### config.mk
export PLATFORM = asap7
export DESIGN_NAME = mem_stage_lsu_flat
export DESIGN_NICKNAME = d
export VERILOG_FILES = /design/src/rtl/mem_stage_lsu_if.sv /design/src/rtl/mem_stage_lsu.sv /design/src/flat_wrapper.sv
export SDC_FILE = /design/constraint.sdc
export NUM_CORES = 1
export LEC_CHECK = 0
export BUFFER_PORTS_ARGS = -buffer_cell BUFx2_ASAP7_75t_R
export CAP_MARGIN = 20
export CORE_ASPECT_RATIO = 0.75
export CORE_MARGIN = 0.75
export CORE_UTILIZATION = 30
export CORNER = TC
export DETAILED_ROUTE_END_ITERATION = 10
export PLACE_DENSITY = 0.59
export SLEW_MARGIN = 10
export SYNTH_ARGS = -nofsm -noshare
export SYNTH_HDL_FRONTEND = slang
export SYNTH_SLANG_ARGS = --single-unit
### constraint.sdc
# times in ps, capacitances in fF
create_clock -name clk -period 460 [get_ports clk]
set_input_delay 23 -clock clk [delete_from_list [all_inputs] [get_ports clk]]
set_output_delay 23 -clock clk [all_outputs]
set_load 1 [all_outputs]
### src/rtl/mem_stage_lsu_if.sv
// Data-memory port of the memory-stage LSU: req/gnt/rvalid handshake.
// The LSU is the master; the data memory (or its model) is the slave.
interface mem_stage_lsu_if #(
    parameter int unsigned WIDTH = 32
);
    logic             req;
    logic             we;
    logic [WIDTH-1:0] addr;
    logic [WIDTH-1:0] wdata;
    logic [3:0]       be;
    logic             gnt;
    logic             rvalid;
    logic [WIDTH-1:0] rdata;

    modport master (
        output req, we, addr, wdata, be,
        input  gnt, rvalid, rdata
    );

    modport slave (
        input  req, we, addr, wdata, be,
        output gnt, rvalid, rdata
    );
endinterface

### src/rtl/mem_stage_lsu.sv
// Memory-stage load/store unit: issues byte/half/word accesses on a variable-latency
// req/gnt/rvalid port, stalls the pipeline while outstanding, returns extended load data.
module mem_stage_lsu #(
    parameter int unsigned WIDTH = 32
) (
    input  logic             clk,
    input  logic             rst,
    input  logic             memreadM,
    input  logic             memwriteM,
    input  logic [2:0]       memctrlM,
    input  logic [WIDTH-1:0] aluresultM,
    input  logic [WIDTH-1:0] writedataM,
    output logic             stallM,
    output logic [WIDTH-1:0] loaddataM,
    output logic             loadvalidM,
    output logic             misalignM,
    mem_stage_lsu_if.master  dmem
);

    typedef enum logic [1:0] {StIdle, StWaitGnt, StWaitRsp, StDone} state_e;

    state_e           r_state;
    logic [WIDTH-1:0] r_addr;
    logic [2:0]       r_ctrl;
    logic             r_we;
    logic [WIDTH-1:0] r_wdata;
    logic [WIDTH-1:0] r_loaddata;
    logic             r_loadvalid;

    logic w_acc;
    logic w_store;
    logic w_mis;
    logic w_start;

    function automatic logic [3:0] f_be(input logic [2:0] ctrl, input logic [1:0] off);
        case (ctrl[1:0])
            2'b00:   f_be = 4'b0001 << off;
            2'b01:   f_be = 4'b0011 << off;
            default: f_be = 4'b1111;
        endcase
    endfunction

    function automatic logic [WIDTH-1:0] f_wdata(input logic [2:0] ctrl,
                                                 input logic [WIDTH-1:0] wd);
        case (ctrl[1:0])
            2'b00:   f_wdata = {4{wd[7:0]}};
            2'b01:   f_wdata = {2{wd[15:0]}};
            default: f_wdata = wd;
        endcase
    endfunction

    function automatic logic [WIDTH-1:0] f_extend(input logic [2:0] ctrl, input logic [1:0] off,
                                                  input logic [WIDTH-1:0] rdata);
        logic [WIDTH-1:0] shifted;
        shifted = rdata >> {off, 3'b000};
        case (ctrl)
            3'b000:  f_extend = {{24{shifted[7]}}, shifted[7:0]};
            3'b100:  f_extend = {24'h0, shifted[7:0]};
            3'b001:  f_extend = {{16{shifted[15]}}, shifted[15:0]};
            3'b101:  f_extend = {16'h0, shifted[15:0]};
            default: f_extend = rdata;
        endcase
    endfunction

    // Read wins when both are asserted, so only a pure write counts as a store.
    assign w_acc   = memreadM | memwriteM;
    assign w_store = memwriteM & ~memreadM;
    assign w_mis   = (memctrlM == 3'b011) || (memctrlM[2:1] == 2'b11)
                   || ((memctrlM[1:0] == 2'b01) && aluresultM[0])
                   || ((memctrlM == 3'b010) && (aluresultM[1:0] != 2'b00))
                   || (w_store && memctrlM[2]);
    assign w_start = w_acc & ~w_mis;

    assign loaddataM  = r_loaddata;
    assign loadvalidM = r_loadvalid;

    always_comb begin
        dmem.req   = 1'b0;
        dmem.we    = 1'b0;
        dmem.addr  = '0;
        dmem.wdata = '0;
        dmem.be    = 4'b0000;
        stallM     = 1'b0;
        misalignM  = 1'b0;
        unique case (r_state)
            StIdle: begin
                misalignM = w_acc & w_mis;
                if (w_start) begin
                    dmem.req   = 1'b1;
                    dmem.we    = w_store;
                    dmem.addr  = {aluresultM[WIDTH-1:2], 2'b00};
                    dmem.wdata = f_wdata(memctrlM, writedataM);
                    dmem.be    = f_be(memctrlM, aluresultM[1:0]);
                    stallM     = w_store ? ~dmem.gnt : 1'b1;
                end
            end
            StWaitGnt: begin
                dmem.req   = 1'b1;
                dmem.we    = r_we;
                dmem.addr  = {r_addr[WIDTH-1:2], 2'b00};
                dmem.wdata = f_wdata(r_ctrl, r_wdata);
                dmem.be    = f_be(r_ctrl, r_addr[1:0]);
                stallM     = r_we ? ~dmem.gnt : 1'b1;
            end
            StWaitRsp: stallM = 1'b1;
            default:   ;
        endcase
        // The state is already IDLE during reset, but the inputs may still request.
        if (rst) begin
            dmem.req  = 1'b0;
            stallM    = 1'b0;
            misalignM = 1'b0;
        end
    end

    always_ff @(posedge clk or posedge rst) begin
        if (rst) begin
            r_state     <= StIdle;
            r_addr      <= '0;
            r_ctrl      <= 3'b000;
            r_we        <= 1'b0;
            r_wdata     <= '0;
            r_loaddata  <= '0;
            r_loadvalid <= 1'b0;
        end else begin
            r_loadvalid <= 1'b0;
            unique case (r_state)
                StIdle: begin
                    if (w_start) begin
                        r_addr  <= aluresultM;
                        r_ctrl  <= memctrlM;
                        r_we    <= w_store;
                        r_wdata <= writedataM;
                        if (!dmem.gnt) begin
                            r_state <= StWaitGnt;
                        end else if (!w_store) begin
                            r_state <= StWaitRsp;
                        end
                    end
                end
                StWaitGnt: begin
                    if (dmem.gnt) begin
                        r_state <= r_we ? StIdle : StWaitRsp;
                    end
                end
                StWaitRsp: begin
                    if (dmem.rvalid) begin
                        r_loaddata  <= f_extend(r_ctrl, r_addr[1:0], dmem.rdata);
                        r_loadvalid <= 1'b1;
                        r_state     <= StDone;
                    end
                end
                default: r_state <= StIdle;
            endcase
        end
    end

endmodule

### src/flat_wrapper.sv
// flat-port wrapper written by rule: the top's interface ports become plain ports
module mem_stage_lsu_flat 
#(
    parameter int unsigned WIDTH = 32
)
  (clk, rst, memreadM, memwriteM, memctrlM, aluresultM, writedataM, stallM, loaddataM, loadvalidM, misalignM, dmem_req, dmem_we, dmem_addr, dmem_wdata, dmem_be, dmem_gnt, dmem_rvalid, dmem_rdata);
  mem_stage_lsu_if #(.WIDTH(WIDTH)) dmem_i ();
  input  logic clk;
  input  logic rst;
  input  logic memreadM;
  input  logic memwriteM;
  input  logic [2:0] memctrlM;
  input  logic [WIDTH-1:0] aluresultM;
  input  logic [WIDTH-1:0] writedataM;
  output logic stallM;
  output logic [WIDTH-1:0] loaddataM;
  output logic loadvalidM;
  output logic misalignM;
  output wire logic [$bits(dmem_i.req)-1:0] dmem_req;
  output wire logic [$bits(dmem_i.we)-1:0] dmem_we;
  output wire logic [$bits(dmem_i.addr)-1:0] dmem_addr;
  output wire logic [$bits(dmem_i.wdata)-1:0] dmem_wdata;
  output wire logic [$bits(dmem_i.be)-1:0] dmem_be;
  input wire logic [$bits(dmem_i.gnt)-1:0] dmem_gnt;
  input wire logic [$bits(dmem_i.rvalid)-1:0] dmem_rvalid;
  input wire logic [$bits(dmem_i.rdata)-1:0] dmem_rdata;
  assign dmem_req = dmem_i.req;
  assign dmem_we = dmem_i.we;
  assign dmem_addr = dmem_i.addr;
  assign dmem_wdata = dmem_i.wdata;
  assign dmem_be = dmem_i.be;
  assign dmem_i.gnt = dmem_gnt;
  assign dmem_i.rvalid = dmem_rvalid;
  assign dmem_i.rdata = dmem_rdata;
  mem_stage_lsu #(.WIDTH(WIDTH)) u_core (.clk(clk), .rst(rst), .memreadM(memreadM), .memwriteM(memwriteM), .memctrlM(memctrlM), .aluresultM(aluresultM), .writedataM(writedataM), .stallM(stallM), .loaddataM(loaddataM), .loadvalidM(loadvalidM), .misalignM(misalignM), .dmem(dmem_i));
endmodule
After elaboration in Yosys (flattened, before gate mapping). Cells that the tools add are included.

Flip-flop bits (word level): 103. Input port bits: 105. Output and inout bits: 105.

Equal/unequal tests: 14. Shift operators: 5. Multiplexer cells: 32. Bitwise gates (word level): 7. Reduce and logical (&&, ||, !) cells: 15.

Operators with widths (count): case mux 32 bit (2 select lines) (4); case mux 32 bit (4 select lines) (1); two-way mux 32 bit (2); >> shifter 32 x 5 -> 16 bit (1); case mux 4 bit (2 select lines) (3); two-way mux 2 bit (6); two-way mux 1 bit (11); << shifter 1 x 2 -> 4 bit, first input constant (2); << shifter 2 x 2 -> 4 bit, first input constant (2); equality test 2 x 1 -> 1 bit, second input constant (3); equality test 3 x 2 -> 1 bit, second input constant (2); equality test 3 bit, second input constant (2); logical NOT 2 bit (3); case mux 2 bit (3 select lines) (1); equality test 2 bit, second input constant (2); logical OR 1 bit (4); two-way mux 4 bit (1); != test 2 bit, second input constant (2); case mux 1 bit (2 select lines) (2); AND reduction 2 bit (2); AND reduction 4 bit (1); bitwise AND 1 bit (3); equality test 3 x 1 -> 1 bit, second input constant (1); logical AND 1 bit (3); other kinds (7) (9).

Longest topological paths before layout. Gate-level depths: netlist of the first run.

Word-level depth: 10. Depth in mapped cells: 8.

Worst setup path after synthesis of the first run. OpenSTA, ideal clock, no wires.

Path type: input port to output port. From: in rst. To: out misalignM. Arrival time: 431.1 ps. Data required time: 437.0 ps. Slack: 5.9 ps. Stages on the path: 2. Path buffers: 0. Path through: INVx1 > OA211x2.

Longest elaborated chain between the ends: 1.

Ends and longest elaborated chain: start, declared (line flat_wrapper.sv:9) `input logic rst;`; two-way mux 1 bit (line mem_stage_lsu.sv:109) `if (rst) begin`; end, declared (line flat_wrapper.sv:18) `output logic misalignM;`.

No other way between the ends.

Final worst setup path of the first run.
From: reg u_core.r_state[0]. To: out dmem_addr[6].

Longest elaborated chain between the ends: 2. Elaborated cells between the ends (all ways): 3. Classes of those cells: eq/ne: 1; mux: 1; reduce/logical: 1.

Ends and longest elaborated chain: start, declared (line mem_stage_lsu.sv:22) `state_e r_state;`; start signal, assigned (line mem_stage_lsu.sv:118) `r_state <= StIdle;`; start signal, assigned (line mem_stage_lsu.sv:135) `r_state <= StWaitGnt;`; start signal, assigned (line mem_stage_lsu.sv:137) `r_state <= StWaitRsp;`; equality test 2 x 1 -> 1 bit or logical NOT 2 bit (tied branches) (line mem_stage_lsu.sv:85) `unique case (r_state)`; case mux 32 bit (2 select lines) * (line mem_stage_lsu.sv:85); end, declared (line flat_wrapper.sv:21) `output wire logic [$bits(dmem_i.addr)-1:0] dmem_addr;`.

Every way passes the cells marked *; elsewhere a longest branch is shown, timed or not.

==> impl_metrics.yaml, run 1 <==
critical_path:
  required_ps: 437
  crit_arrival_ps: 400
  cp_cell_sequence: "OA211x2 -> AND3x2 -> BUFx10 -> AO32x1 -> BUFx2"
  cp-end-kind: "primary output"
  cp_num_buf_inv: 2
  worstSetupStartpointType: "flip-flop"
  critPathKind: "flip-flop to primary output"
  crit_fanout: 67
  cpMaxStageDelayCell: "DFFASRHQNx1"
  max_stage_delay_ps: 78
  cp_top_family: "compound AO/OA/AOI/OAI gates"
clocking:
  cts-buffers-inserted: 9
  clk_latency_ps: 69
  post-cts-setup-buffers: 0
  htreeDepth: 3
  cts_tree: "built"
  cts.sink_count: 103
  path_clk_slew_ps: 32
  cts_max_path_buffers: 2
  cts_root_buf: "BUFx4"
pwr:
  peakVddDrop_mv: 3.28
  p_seq_share_pct: 33.3
  p_clk_share_pct: 9.4
  p_leak_nw: 94.8
  internal-power_w: 0.00100
  combinationalPowerShare_pct: 57.3
  swShare_pct: 39.3
  power_density_nw_per_um2: 12700
  switching_power_w: 0.000646
floorplan:
  core_region_area_um2: 318
  dieHeight_um: 17.0
  die_w_um: 22.2
  rows: 57
  pin_count: 210
  dieArea_um2: 379
  start_util_pct: 30.3
cells_and_area:
  n_antenna_cell: 0
  syn2layout_area_growth_pct: 33.9
  final_layout_size_suffix_gt1_share_pct: 49.7
  fin_cells: 1290
  final_common_cell: "BUFx2"
  final_cell_mix: "BUFx2 (371), DFFASRHQNx1 (103), TIEHIx1 (103)"
  nets: 1277
place:
  dp_hpwl_mm: 1.97
  io_buffers: 207
  routabilityCongestion: 0.572
  numPlacedInstances: 1112
timing:
  timing.setup.tns_ps: 0
  finalCriticalPeriod_ps: 423
  drv_slew: 0
  finClkSkew_ps: 4.98
  setup_viol: 0
  fmax_mhz: 2360
  hold_viol_final: 0
  worstMarginPinSlew_ps: 180
  rsz0062_at_grt: "false"
  slew_headroom_pct: 43.8
  finalCritPeriodShare_pct: 92.1
synthesis:
  synth_seq_cells: 103
  yosys.area.top_type: "DFFASRHQNx1"
  avgSynthCellArea_um2: 0.131
  yosys-top-cells-area: "DFFASRHQNx1 (40%), AO32x1 (8.9%), OA21x2 (8.5%), NAND2x1 (5.3%), AO21x1 (5.2%)"
  syn_inst: 738
  synth_top_area_share_pct: 40.4
  ys_types: 33
  ys_warn_count: 1
  synth_area_um2: 96.6
  yosysSeqAreaShare_pct: 40.4
routing:
  dr.pass1.iters: 5
  ant_nets: 0
  avgViaCountPerCell: 7.07
  drc: 0
  wl_per_cell_um: 2.23
  wl_mm: 2.88
  dr_total_vias: 9115
  drtIter0Drc: 301
job:
  maxCapViolCount: 0
global_route:
  m4_usage_pct: 3.67
  grt_util_m2_pct: 22.9
  grt_util_m3_pct: 15.8
  grt_pass1_wl_mm: 4.26
  grt_pass1_vias: 8090
  grt_max_degree: 68
  grt_util_all_layers_pct: 8.97
  grt_overflow_total: 0
  top_usage_layer: "M2"
worst_hold_path:
  hold_path.class: "input port to flip-flop"
outcome:
  status: "finished clean"
## metrics by stage
| step | power (W) | hold slack (ps) | util, % | cell area, µm² | setup slack (ps) |
|---|---|---|---|---|---|
| 2_1_floorplan | 0.00126 | 32.5 | - | 101 | 5.90 |
| 3_3_place_gp | 0.00147 | 38.0 | 36.3 | 116 | 112 |
| 3_5_place_dp | 0.00147 | 38.0 | 36.3 | 116 | 101 |
| 4_1_cts | 0.00164 | 1.03 | 40.1 | 128 | 18.3 |
| 5_1_grt | 0.00171 | 0.00400 | 40.6 | 129 | 19.3 |
| 6_report | 0.00165 | 4.88 | 40.6 | 129 | 36.5 |
## path summary, 6_finish.rpt
| check | start | endpoint | slack (ps) | depth (start not counted) |
|---|---|---|---|---|
| min in group asynchronous | rst | u_core.loadvalidM | 28 | 5 |
| max | u_core.r_state[0] | dmem_addr[6] | 37 | 5 |
| max in group asynchronous | rst | u_core.loaddataM[30] | 362 | 5 |
| min reg2reg | u_core.loaddataM[2] | u_core.loaddataM[2] | 56 | 1 |
| max reg2reg | u_core.r_addr[1] | u_core.loaddataM[17] | 105 | 5 |
| min | writedataM[16] | u_core.r_wdata[16] | 5 | 4 |
## power groups by stage
stage	Clock (W)	Combinational, W	Sequential, W
3_5_place_dp	0	0.000915	0.000555
5_1_grt	0.000166	0.000992	0.000556
3_3_place_gp	0	0.000912	0.000553
6_report	0.000154	0.000944	0.000548
2_1_floorplan	0	0.000715	0.000541
4_1_cts	0.000157	0.000940	0.000547
## Yosys cell counts (all sizes together)
cell	number
AND2	29
AND3	22
AND4	1
AO21	57
AO211	1
AO22	2
AO221	9
AO222	6
AO32	74
AO33	1
AOI21	7
BUF	65
DFFASRHQN	103
INV	97
NAND2	59
NOR2	25
OA21	80
OA211	12
OA22	9
OA33	1
OAI21	8
OAI22	7
OR2	39
OR3	21
OR4	1
TIEHI	1
TIELO	1
## per-layer routing
metal / vias up / wire length [µm]
M5: 0 / 93
M1: 3357 / -
M7: - / 0
M6: 0 / 0
M4: 118 / 393
M2: 4927 / 1150
M3: 713 / 1250
## layout make-up
class                      count  area [µm²]
fill                        1581         189
tap                          114        3.32
timing repair buffer         385        28.5
multi-input combinational    471        47.9
clock inverter                 2       0.146
clock buffer                  13        1.57
inverter                      97        4.32
sequential                   103        39.0
tie                          105        4.59
## cells by family after synthesis
family | count (synthesis) | share of synthesized area (%)
flip-flops | 103 | 40.4
other | 2 | 0.0906
AND/OR/NAND/NOR | 197 | 18.0
buffers and inverters | 162 | 10.0
AO/OA/AOI/OAI | 274 | 31.5
## repair_timing
| item | CTS | global route |
|---|---|---|
| setup endpoints to repair | 0 | 16 |
| resized for setup | 0 | 2 |
| hold buffers | 142 | 21 |
| endpoints found under the hold margin | 116 | 21 |
## sequential cells by signal, summed over array words and instances, names as in the netlist
signal / cells
u_core.loaddataM: 32
u_core.r_addr: 32
u_core.r_wdata: 32
u_core.r_ctrl: 3
u_core.r_state: 2
u_core.loadvalidM: 1
u_core.r_we: 1
## worst min-delay path, cell delays in order
cell and delay [ps]:
BUFx2 15, BUFx2 18, BUFx2 17, OA21x2 22
Power figures use the tool's default switching activity.
==> inputs of run 2 (changes only) <==
--- a/config.mk
+++ b/config.mk
@@ -12,7 +12,7 @@
 export CORE_UTILIZATION = 30
 export CORNER = TC
 export DETAILED_ROUTE_END_ITERATION = 10
-export PLACE_DENSITY = 0.59
+export PLACE_DENSITY_LB_ADDON = 0.25
 export SLEW_MARGIN = 10
 export SYNTH_ARGS = -nofsm -noshare
 export SYNTH_HDL_FRONTEND = slang
==> run 2 against run 1 <==
Net effect: critical endpoint is now dmem_addr[4]; critical path type unchanged; setup slack worse by 16 ps; via count is 0.50% higher; maximum frequency is 3.7% lower; largest power group unchanged; non-clock buffer count is 3 higher.
==> impl_metrics.yaml, run 2 (synthesized netlist as in run 1, its figures left out) <==
critical_path:
  required_ps: 437
  r2r_slack_ps: 99
  critPathKind: "flip-flop to primary output"
  rr_startpoint: "u_core.r_state[1]"
  crit_fanout: 53
  max_stage_delay_ps: 106
  worstSetupStartpointType: "flip-flop"
  crit_arrival_ps: 417
  reg2regPathDepth: 6
  cp-end-kind: "primary output"
  cp_cell_sequence: "OA211x2 -> AND3x1 -> BUFx3 -> AO32x1 -> BUFx2"
  cpMaxStageDelayCell: "DFFASRHQNx1"
  rr_endpoint: "u_core.r_addr[30]"
  crit_path_start: "u_core.r_state[1]"
global_route:
  grt_max_degree: 60
  grt_pass1_wl_mm: 4.34
  grt_util_all_layers_pct: 9.11
  grt_overflow_total: 0
  grt_pass1_vias: 7980
outcome:
  status: "finished clean"
cells_and_area:
  final_area_um2: 129
  syn2layout_area_growth_pct: 33.8
  final_cell_mix: "BUFx2 (375), DFFASRHQNx1 (103), TIEHIx1 (103)"
  nets: 1280
  multi_input_area_um2: 47.8
  n_antenna_cell: 0
  final_layout_size_suffix_gt1_share_pct: 49.6
  fillCellCount: 1648
  final_common_cell: "BUFx2"
  seq_area_um2: 39.0
timing:
  drv_slew: 0
  rsz0062_at_grt: "false"
  finClkSkew_ps: 6.10
  slew_headroom_pct: 39.4
  fmax_mhz: 2270
  finalCritPeriodShare_pct: 95.6
  setup_viol: 0
  worstMarginPinSlew_ps: 194
  finalCriticalPeriod_ps: 440
  timing.setup.tns_ps: 0
  hold_viol_final: 0
routing:
  drc: 0
  dr_wl_m3_mm: 1.27
  dr.pass1.iters: 4
  wl_m2_mm: 1.19
  avgViaCountPerCell: 7.09
  drtIter0Drc: 212
  m4_length_um: 380
  wl_mm: 2.92
  ant_nets: 0
  dr_total_vias: 9161
  wl_per_cell_um: 2.26
floorplan:
  dieHeight_um: 17.0
  rows: 57
  core_region_area_um2: 318
  pin_count: 210
  start_util_pct: 30.3
  die_w_um: 22.2
  dieArea_um2: 379
clocking:
  cts_tree: "built"
  cts_root_buf: "BUFx4"
  htreeDepth: 3
  clk_latency_ps: 69
  post-cts-setup-buffers: 0
  path_clk_slew_ps: 31
  cts.sink_count: 103
  cts-buffers-inserted: 9
  post_cts_resized: 0
  cts_max_path_buffers: 2
place:
  dp_hpwl_mm: 1.93
  io_buffers: 207
  placed_area_um2: 116
  routabilityCongestion: 0.555
pwr:
  power_density_nw_per_um2: 12700
  p_leak_nw: 94.4
  peakVddDrop_mv: 3.92
job:
  maxCapViolCount: 0
worst_hold_path:
  hold_path.class: "input port to async pin"
==> run 2: report_power, final <==
group	internal (W)	total, W	switching, W
clock network	0.0000599	0.000150	0.0000902
registers	0.000453	0.000544	0.0000915
logic	0.000483	0.000947	0.000463
total	0.000996	0.00164	0.000645
==> run 2: timing repair <==
item | CTS | global route
hold buffers | 139 | 27
hold endpoints to repair | 150 | 27
endpoints found under the setup margin | 0 | 0
==> run 2: through the flow <==
step	std cells	hold WS, ps	util, %	power (W)	setup WS (ps)
after floorplan	841	32.5	-	0.00126	5.90
after global placement	1112	51.2	36.3	0.00147	107
after detailed placement	1112	51.4	36.3	0.00147	105
after CTS	1266	0.00740	40.0	0.00164	23.3
after global routing	1293	0.00207	40.6	0.00171	3.43
final	1293	0.255	40.6	0.00164	20.4
==> run 2: worst max-delay path by stage <==
stage / to / slack (ps) / cells past startpoint
3_3_place_gp: dmem_wdata[31] / 107 / 5
6_report: dmem_addr[4] / 20 / 5
2_1_floorplan: misalignM / 6 / 2
3_5_place_dp: dmem_wdata[31] / 105 / 5
4_1_cts: dmem_wdata[31] / 23 / 5
5_1_grt: dmem_addr[4] / 3 / 5
==> run 2: routing by layer <==
layer / track usage, % / vias up
M1: - / 3363
M2: 23.6 / 4987
M3: 16.1 / 689
M4: 3.46 / 120
M5: 1.74 / 2
M6: 0 / 0
M7: 0 / -
==> run 2: worst max-delay path, delay by kind of cell (launching register included) <==
family / cells / cell delay (ps)
AO/OA/AOI/OAI: 2 / 123
AND/OR/NAND/NOR: 1 / 27
flip-flops: 1 / 106
buffers and inverters: 2 / 73
==> run 2: area by class of cell <==
class | count | area share (%)
clock inverter | 2 | 0.124
timing repair buffer | 388 | 22.1
clock buffer | 13 | 1.14
tap | 114 | 2.57
multi-input combinational | 471 | 37.0
inverter | 97 | 3.33
tie | 105 | 3.55
sequential | 103 | 30.2
==> inputs of run 3 (changes only) <==
--- a/config.mk
+++ b/config.mk
@@ -7,7 +7,6 @@
 export LEC_CHECK = 0
 export BUFFER_PORTS_ARGS = -buffer_cell BUFx2_ASAP7_75t_R
 export CAP_MARGIN = 20
-export CORE_ASPECT_RATIO = 0.75
 export CORE_MARGIN = 0.75
 export CORE_UTILIZATION = 30
 export CORNER = TC
==> constraint.sdc (replaced) <==
# times in ps, capacitances in fF
create_clock -name clk -period 460 [get_ports clk]
set_input_delay 46 -clock clk [delete_from_list [all_inputs] [get_ports clk]]
set_output_delay 46 -clock clk [all_outputs]
set_load 1 [all_outputs]
==> run 3 against run 2 <==
Net effect: global-route usage down 0.40 points; core utilization down 2.9 points; clock skew down 1.2 ps; final area down 6.8%; maximum frequency up 8.9%; sequential share of layout area up 2.2 points; largest cell class unchanged; sequential power down 0.9%; critical endpoint is now stallM; routed wire length down 4.2%; largest power group unchanged; register-to-register slack better by 16 ps; sequential cell count unchanged.
==> impl_metrics.yaml, run 3 (synthesized netlist as in run 1, its figures left out) <==
outcome:
  status: "finished clean"
pwr:
  power_density_nw_per_um2: 13600
  total_power_w: 0.00163
  peakVddDrop_mv: 3.19
  p_leak_nw: 85.7
global_route:
  grt_pass1_wl_mm: 4.19
  grt_max_degree: 98
  grt_overflow_total: 0
  grt_util_all_layers_pct: 8.71
  grt_pass1_vias: 7696
cells_and_area:
  final_layout_size_suffix_gt1_share_pct: 43.2
  final_area_um2: 120
  final_cell_mix: "BUFx2 (240), DFFASRHQNx1 (103), TIEHIx1 (103)"
  final_common_cell: "BUFx2"
  nets: 1145
  fin_cells: 1177
  n_antenna_cell: 0
  syn2layout_area_growth_pct: 24.7
timing:
  slew_headroom_pct: 47.1
  setup_viol: 0
  fmax_mhz: 2480
  timing.setup.tns_ps: 0
  finalCritPeriodShare_pct: 87.7
  hold_slack_ps: 1.67
  worstMarginPinSlew_ps: 169
  finalCriticalPeriod_ps: 404
  finClkSkew_ps: 4.88
  hold_viol_final: 0
  drv_slew: 0
  rsz0062_at_grt: "false"
clocking:
  cts_max_path_buffers: 2
  htreeDepth: 3
  path_clk_slew_ps: 33
  cts.sink_count: 103
  post_cts_resized: 0
  cts_root_buf: "BUFx4"
  cts_tree: "built"
  cts-buffers-inserted: 9
  clk_latency_ps: 68
routing:
  wl_per_cell_um: 2.38
  wl_m2_mm: 1.10
  drtIter0Drc: 261
  dr_total_vias: 8519
  m4_length_um: 261
  ant_nets: 0
  routed.top_layer: "M5"
  drc: 0
  wl_mm: 2.80
  dr.pass1.iters: 4
  avgViaCountPerCell: 7.24
  dr_wl_m3_mm: 1.33
critical_path:
  worstSetupStartpointType: "flip-flop"
  crit_arrival_ps: 358
  reg2regPathDepth: 8
  required_ps: 414
  rr_startpoint: "u_core.r_state[1]"
  crit_path_start: "u_core.r_state[0]"
  crit_fanout: 78
  cp-end-kind: "primary output"
  critPathKind: "flip-flop to primary output"
  r2r_slack_ps: 115
  rr_endpoint: "u_core.loaddataM[16]"
floorplan:
  core_region_area_um2: 319
  start_util_pct: 30.2
  die_w_um: 19.4
  dieArea_um2: 378
  pin_count: 210
  rows: 66
  dieHeight_um: 19.4
place:
  dp_hpwl_mm: 1.96
  routabilityCongestion: 0.561
  numPlacedInstances: 1128
  placed_area_um2: 116
  io_buffers: 207
job:
  maxCapViolCount: 0
worst_hold_path:
  hold_path.class: "input port to async pin"
-- run 3: cell count changes in the layout (fill, tap and decap cells not counted), sizes merged --
cell,previous run,this run
BUF,401,263
INV,99,103
-- run 3: worst max path at each step --
stage / slack [ps] / end
detailed placement: 93 / stallM
floorplan: 136 / misalignM
CTS: 55 / dmem_be[2]
global route: 41 / dmem_be[2]
global placement: 97 / stallM
finish: 56 / stallM
-- run 3: cell type report --
cell class	instances	area (µm²)
fill	1689	199
multi-input combinational	471	47.8
sequential	103	39.0
timing repair buffer	253	19.0
tie	105	4.59
inverter	97	4.30
tap	132	3.85
clock buffer	10	1.12
clock inverter	6	0.729
-- run 3: power breakdown --
part	internal (W)	total (W)	switching [W]
registers	0.000452	0.000539	0.0000869
logic	0.000469	0.000932	0.000463
clock network	0.0000549	0.000163	0.000108
-- run 3: through the flow --
stage / setup slack (ps) / util, %
after floorplan: 136 / -
after global placement: 96.8 / 36.4
after detailed placement: 93.3 / 36.4
after CTS: 55.0 / 37.6
after global routing: 41.3 / 37.7
final: 56.4 / 37.7
-- run 3: worst max-delay path, cell delays in order, from the launching register on --
cell         delay (ps)
DFFASRHQNx1          76
OA211x2              51
AND3x1               26
BUFx10               38
OA21x2               32
OA211x2              30
BUFx2                22
-- run 3: layer usage --
metal / track usage [%] / vias to the layer above
M7: 0 / -
M5: 2.37 / 0
M1: - / 3094
M3: 17.2 / 575
M6: 0 / 0
M2: 20.4 / 4725
M4: 2.56 / 125
-- run 3: what timing repair did --
action / CTS / global route
endpoints found under the hold margin: 31 / 2
hold buffers: 31 / 2
setup buffers: 0 / 0
